### src/rtl/datapath_pkg.sv
// Shared encodings for the single-bus datapath: op codes, sequencer states and bus sources.
package datapath_pkg;

  localparam logic [2:0] OP_ADD = 3'd0;
  localparam logic [2:0] OP_SUB = 3'd1;
  localparam logic [2:0] OP_AND = 3'd2;
  localparam logic [2:0] OP_OR  = 3'd3;
  localparam logic [2:0] OP_SHL = 3'd4;
  localparam logic [2:0] OP_SHR = 3'd5;
  localparam logic [2:0] OP_MUL = 3'd6;
  localparam logic [2:0] OP_ILL = 3'd7;

  typedef enum logic [2:0] {
    StIdle,
    StLdy,
    StExec,
    StWblo,
    StWbhi
  } seq_state_e;

  // One-hot bus source select; all-zero drives the bus to 0.
  localparam int unsigned BusSelW     = 4;
  localparam int unsigned BusRegIdx   = 0;
  localparam int unsigned BusZloIdx   = 1;
  localparam int unsigned BusZhiIdx   = 2;
  localparam int unsigned BusMdataIdx = 3;
  typedef logic [BusSelW-1:0] bus_sel_t;

  localparam bus_sel_t BusNone  = 4'b0000;
  localparam bus_sel_t BusReg   = 4'b0001;
  localparam bus_sel_t BusZlo   = 4'b0010;
  localparam bus_sel_t BusZhi   = 4'b0100;
  localparam bus_sel_t BusMdata = 4'b1000;

endpackage

### src/rtl/dp_alu.sv
// Combinational ALU producing a 2W-bit {hi, lo} result; only MUL populates hi.
module dp_alu
  import datapath_pkg::*;
#(
  parameter int unsigned W = 32
) (
  input  logic [W-1:0] a,
  input  logic [W-1:0] b,
  input  logic [2:0]   op,
  output logic [W-1:0] hi,
  output logic [W-1:0] lo
);

  localparam int unsigned ShW = $clog2(W);

  logic [2*W-1:0] z;

  always_comb begin
    z = '0;
    case (op)
      OP_ADD:  z[W-1:0] = a + b;
      OP_SUB:  z[W-1:0] = a - b;
      OP_AND:  z[W-1:0] = a & b;
      OP_OR:   z[W-1:0] = a | b;
      OP_SHL:  z[W-1:0] = a << b[ShW-1:0];
      OP_SHR:  z[W-1:0] = a >> b[ShW-1:0];
      OP_MUL:  z = {{W{1'b0}}, a} * {{W{1'b0}}, b};
      default: z = '0;
    endcase
  end

  assign hi = z[2*W-1:W];
  assign lo = z[W-1:0];

endmodule

### src/rtl/bus_datapath_seq.sv
// Single-bus datapath with register file, Y/Z staging, HI/LO and a micro-sequencer
// running Rd <= Ra OP Rb one bus source per cycle, plus a one-cycle memory load path.
module bus_datapath_seq
  import datapath_pkg::*;
#(
  parameter int unsigned W       = 32,
  parameter int unsigned NREG    = 16,
  parameter bit          R0_ZERO = 1'b0
) (
  input  logic                    clk,
  input  logic                    clr,
  input  logic                    op_valid,
  output logic                    op_ready,
  input  logic [2:0]              op_code,
  input  logic [$clog2(NREG)-1:0] op_ra,
  input  logic [$clog2(NREG)-1:0] op_rb,
  input  logic [$clog2(NREG)-1:0] op_rd,
  input  logic                    ld_valid,
  input  logic [$clog2(NREG)-1:0] ld_rd,
  input  logic [W-1:0]            MdataIn,
  output logic                    done,
  output logic                    err,
  output logic [W-1:0]            bus_out,
  input  logic [$clog2(NREG)-1:0] dbg_sel,
  output logic [W-1:0]            dbg_data,
  output logic [W-1:0]            hi_out,
  output logic [W-1:0]            lo_out
);

  localparam int unsigned RW = $clog2(NREG);

  seq_state_e     state_q;
  logic [2:0]     code_q;
  logic [RW-1:0]  ra_q, rb_q, rd_q;
  logic [W-1:0]   y_q, zhi_q, zlo_q, hi_q, lo_q;
  logic [W-1:0]   regs_q [NREG];
  logic           done_q, err_q;

  logic [RW-1:0]  src_idx;
  logic [W-1:0]   reg_rdata;
  logic           ld_take;
  bus_sel_t       bus_sel;
  logic [W-1:0]   bus;
  logic [W-1:0]   alu_hi, alu_lo;
  logic           is_mul, is_ill;

  assign op_ready = (state_q == StIdle);
  assign ld_take  = (state_q == StIdle) && ld_valid && !op_valid;
  assign is_mul   = (code_q == OP_MUL);
  assign is_ill   = (code_q == OP_ILL);

  assign src_idx   = (state_q == StExec) ? rb_q : ra_q;
  assign reg_rdata = (R0_ZERO && src_idx == '0) ? '0 : regs_q[src_idx];
  assign dbg_data  = (R0_ZERO && dbg_sel == '0) ? '0 : regs_q[dbg_sel];

  always_comb begin
    bus_sel = BusNone;
    unique case (state_q)
      StIdle:         bus_sel = ld_take ? BusMdata : BusNone;
      StLdy, StExec:  bus_sel = BusReg;
      StWblo:         bus_sel = BusZlo;
      StWbhi:         bus_sel = BusZhi;
      default:        bus_sel = BusNone;
    endcase
  end

  assign bus = ({W{bus_sel[BusRegIdx]}}   & reg_rdata)
             | ({W{bus_sel[BusZloIdx]}}   & zlo_q)
             | ({W{bus_sel[BusZhiIdx]}}   & zhi_q)
             | ({W{bus_sel[BusMdataIdx]}} & MdataIn);

  dp_alu #(
    .W (W)
  ) u_alu (
    .a  (y_q),
    .b  (bus),
    .op (code_q),
    .hi (alu_hi),
    .lo (alu_lo)
  );

  always_ff @(posedge clk or posedge clr) begin
    if (clr) begin
      state_q <= StIdle;
      code_q  <= '0;
      ra_q    <= '0;
      rb_q    <= '0;
      rd_q    <= '0;
      y_q     <= '0;
      zhi_q   <= '0;
      zlo_q   <= '0;
      hi_q    <= '0;
      lo_q    <= '0;
      done_q  <= 1'b0;
      err_q   <= 1'b0;
      for (int i = 0; i < int'(NREG); i++) begin
        regs_q[i] <= '0;
      end
    end else begin
      done_q <= 1'b0;
      err_q  <= 1'b0;
      unique case (state_q)
        StIdle: begin
          // A command beats a simultaneous load; the load must be re-presented.
          if (op_valid) begin
            code_q  <= op_code;
            ra_q    <= op_ra;
            rb_q    <= op_rb;
            rd_q    <= op_rd;
            state_q <= StLdy;
          end else if (ld_valid) begin
            if (!(R0_ZERO && ld_rd == '0)) begin
              regs_q[ld_rd] <= bus;
            end
            done_q <= 1'b1;
          end
        end
        StLdy: begin
          y_q     <= bus;
          state_q <= StExec;
        end
        StExec: begin
          zhi_q   <= alu_hi;
          zlo_q   <= alu_lo;
          state_q <= StWblo;
        end
        StWblo: begin
          if (is_mul) begin
            lo_q    <= bus;
            state_q <= StWbhi;
          end else begin
            if (!is_ill && !(R0_ZERO && rd_q == '0)) begin
              regs_q[rd_q] <= bus;
            end
            done_q  <= 1'b1;
            err_q   <= is_ill;
            state_q <= StIdle;
          end
        end
        StWbhi: begin
          hi_q    <= bus;
          done_q  <= 1'b1;
          state_q <= StIdle;
        end
        default: state_q <= StIdle;
      endcase
    end
  end

  assign done    = done_q;
  assign err     = err_q;
  assign bus_out = bus;
  assign hi_out  = hi_q;
  assign lo_out  = lo_q;

endmodule

### config.mk
export PLATFORM = ihp-sg13g2
export DESIGN_NAME = bus_datapath_seq
export DESIGN_NICKNAME = d
export VERILOG_FILES = /design/src/rtl/datapath_pkg.sv /design/src/rtl/dp_alu.sv /design/src/rtl/bus_datapath_seq.sv
export SDC_FILE = /design/constraint.sdc
export NUM_CORES = 2
export LEC_CHECK = 0
export BUFFER_PORTS_ARGS = -buffer_cell sg13g2_buf_2
export CAP_MARGIN = 40
export CORE_MARGIN = 18
export CORE_UTILIZATION = 60
export CTS_CLUSTER_DIAMETER = 150
export DETAILED_ROUTE_END_ITERATION = 8
export MAX_ROUTING_LAYER = Metal4
export PLACE_DENSITY = 0.8
export SKIP_LAST_GASP = 1
export SYNTH_ARGS = -nofsm -noshare
export SYNTH_HDL_FRONTEND = slang
export SYNTH_HIERARCHICAL = 1
export SYNTH_SLANG_ARGS = --single-unit
### constraint.sdc
create_clock -name clk -period 14.22 [get_ports clk]
set_input_delay 2.133 -clock clk [delete_from_list [all_inputs] [get_ports clk]]
set_output_delay 2.133 -clock clk [all_outputs]
set_load 0.03 [all_outputs]
==> qor.csv <==
metric;value;unit
H-tree depth;4;
Final min period;10.98;ns
Tap Cells;0;
Finished Cell Area;164800;sq um
failing checks;fanout limit;
Clk Tree Root Cell;buf_16;
CP startpoint;ld_valid;
ys flop type;dfrbpq_1;
Worst setup EP type;flip-flop;
Slew HR;43.48;%
reg2reg start;rb_q[0]$_DFFE_PP0P_;
largest net degree at the start of global routing;17;
Unique masters post-synth;41;
Fin Clk Skew;0.01584;ns
fraction of layout cells with a size suffix above 1;2.746;%
grt total ovfl;0;
cts repair resizes;0;
WP data arrival;11.22;ns
Filler cells;14750;
number of setup violations in the final report;0;
status;finished with violations;
Longest Clk Path Bufs;3;
overall routing resource usage;23.89;%
Final #Nets;13020;
area grow syn2layout;-0.3716;%
initial antenna violation count;0;
synth warn;4;
first-pass GRT wire length;651900;microns
Mean Syn Cell Area;12.86;sq um
Via density;7.435;
Synth area leaders;dfrbpq_1 20%, xnor2_1 14%, nand2_1 7.4%, a21oi_1 6.6%, nor2_1 5.9%;
Hold Fails Final Rpt;0;
Post-DP Area;159700;sq um
Slew @ Worst Pin;1.417;ns
max-fanout violation count;1;
final HPWL from detailed placement;364400;microns
crit path to;zhi_q[26]$_DFFE_PP0P_;
max-slew violation count;0;
Crit Path Class;input pin to flip-flop;
Routed WL;442400;microns
synthesized area;165400;sq um
vias in the first global route;86780;
# rows;138;
CTS buffer count;104;
Seq cells post-synth;692;
critical path fanouts, max;8;
First-pass DRT Iterations;6;
worst r2r dst;zhi_q[26]$_DFFE_PP0P_;
die height;561.1;microns
placed cell count;12850;
Antenna Cells;0;
clock transition at the registers of the reported paths;0.02;ns
RSZ-0062 raised after global routing;false;
Critical Path RT;14.46;ns
Crit path largest cell delay;1.15;ns
Tcrit/Tclk final;77.22;%
I/O Buffers;189;
CTS Hold Bufs;0;
final setup TNS;0;ns
Post-Syn Nets;12930;
routability congestion estimate from global placement;0.7813;
worst reg2reg setup slack;3.72;ns
max-cap viol count;0;
DRC;0;
post-synthesis sequential area ratio;20.49;%
FMAX;0.09107;GHz
CP max stage cell;nand4_1;
DIE WIDTH;561.1;microns
Post-Synthesis Cells;12870;
die footprint;314800;sq um
CP startpoint kind;input pin;
worst min path class;flip-flop to flip-flop;
worst-skew pair later-pin latency;0.36;ns
Yosys top cell by area;dfrbpq_1;
worst r2r path cells;45;
Clock Sink Count;692;
core area;273700;sq um
routed vias;96410;
post-synth top area share;20.49;%
TritonCTS clock tree;done;
drt initial violations;9925;
wire per inst;34.12;microns
Final Non-Filler Cells;12970;
Routed Antenna Nets;0;
post-CTS setup buffer count;0;
Boundary Pins;190;
Starting Density;60.45;%
## Yosys cell counts (13+ instances only)
| master | count |
|---|---|
| and2_1 | 357 |
| a22oi_1 | 343 |
| nand2b_1 | 207 |
| nor4_1 | 23 |
| nand3b_1 | 48 |
| a21oi_2 | 16 |
| inv_1 | 275 |
| dfrbpq_1 | 692 |
| nand3_1 | 235 |
| buf_4 | 268 |
| or2_1 | 241 |
| xor2_1 | 430 |
| nor2_1 | 1343 |
| a21o_1 | 203 |
| buf_2 | 355 |
| and4_1 | 18 |
| buf_8 | 178 |
| a21oi_1 | 1197 |
| mux4_1 | 235 |
| xnor2_1 | 1539 |
| nand4_1 | 235 |
| buf_1 | 700 |
| nand2_1 | 1689 |
| and3_1 | 47 |
| nor2b_1 | 183 |
| nor3_1 | 144 |
| a221oi_1 | 165 |
| mux2_1 | 348 |
| or3_1 | 42 |
| buf_16 | 13 |
| o21ai_1 | 1052 |
## worst min path at each step
stage / start / cells past startpoint / to
3_3_place_gp: lo_out[3]$_DFFE_PP0P_ / 2 / lo_out[3]$_DFFE_PP0P_
5_1_grt: lo_out[12]$_DFFE_PP0P_ / 2 / lo_out[12]$_DFFE_PP0P_
4_1_cts: lo_out[13]$_DFFE_PP0P_ / 2 / lo_out[13]$_DFFE_PP0P_
3_5_place_dp: lo_out[5]$_DFFE_PP0P_ / 2 / lo_out[5]$_DFFE_PP0P_
2_1_floorplan: code_q[0]$_DFFE_PP0P_ / 2 / err$_DFF_PP0_
6_report: lo_out[17]$_DFFE_PP0P_ / 2 / lo_out[17]$_DFFE_PP0P_
## registers in the layout (all words and copies together) (netlist names), 4 cells and up
signal  count
zhi_q      32
lo_out     32
regs_q    512
hi_out     32
rd_q        4
ra_q        4
y_q        32
zlo_q      32
rb_q        4
## placed cells by master (no fill, tap or decap), types with 2 or more instances in the layout
master / instances
nor4_1: 23
a221oi_1: 165
or4_1: 11
buf_1: 1307
and3_2: 2
and4_1: 18
buf_2: 190
mux4_1: 235
a22oi_1: 343
dfrbpq_1: 692
nor3_1: 144
inv_1: 276
nand2_1: 1689
or3_1: 42
and2_1: 357
nand2b_2: 2
nor3_2: 6
nor2_1: 1343
mux2_1: 348
nand2_2: 8
nor2b_2: 4
a21oi_2: 16
nor4_2: 4
and3_1: 47
xnor2_1: 1539
nand4_1: 235
nor2b_1: 183
nand3_1: 235
a21oi_1: 1197
xor2_1: 430
or2_1: 241
a21o_1: 203
nor2_2: 8
nand2b_1: 207
o21ai_1: 1052
nand3b_1: 48
buf_16: 113
## final cells by class
type                            count  area (sq um)  share of cell area [%]
Sequential cell                   692         33900                   20.57
Timing Repair Buffer             1497         11210                   6.801
Inverter                          276          1504                  0.9126
Clock buffer                      114          5149                   3.124
Clock inverter                      1         5.443                0.003303
Multi-Input combinational cell  10390        113000                   68.59
## cells by family after synthesis
logic type                count (synthesis)  synth area share [%]
muxes                                   583                 9.230
xor gates and xnor gates               1969                 17.28
AOI/OAI and AO/OA                      2977                 17.74
DFF                                     692                 20.49
buffers and inverters                  1790                 11.17
and+or+nand+nor                        4857                 24.08
## layer usage
metal,routed length (microns),up-vias,GRT usage (%),part of all wire [%]
Metal1,-,44080,-,-
Metal2,196200,44850,42.09,44
Metal3,186200,7481,26.27,42
Metal4,60060,0,2.750,14
Metal5,0,-,-,0
## critical path, delay by kind of cell
kind | cells | cell delay [ns]
compound gates | 14 | 4.08
simple gates | 13 | 3.37
xor+xnor | 7 | 1.03
mux | 2 | 0.30
buf+inv | 2 | 0.25
## metrics by stage
step | hold slack [ns] | utilization [%] | setup slack [ns]
after global placement | 0.2915 | 58.34 | 3.232
final | 0.3000 | 60.22 | 3.239
after global routing | 0.3203 | 60.22 | 2.707
after detailed placement | 0.2933 | 58.34 | 3.028
after CTS | 0.3043 | 60.22 | 3.467
after floorplan | 0.2766 | - | 0.2778
Power is not shown: default switching activity piles up to over one toggle a cycle in this logic, so the estimate is an artifact.
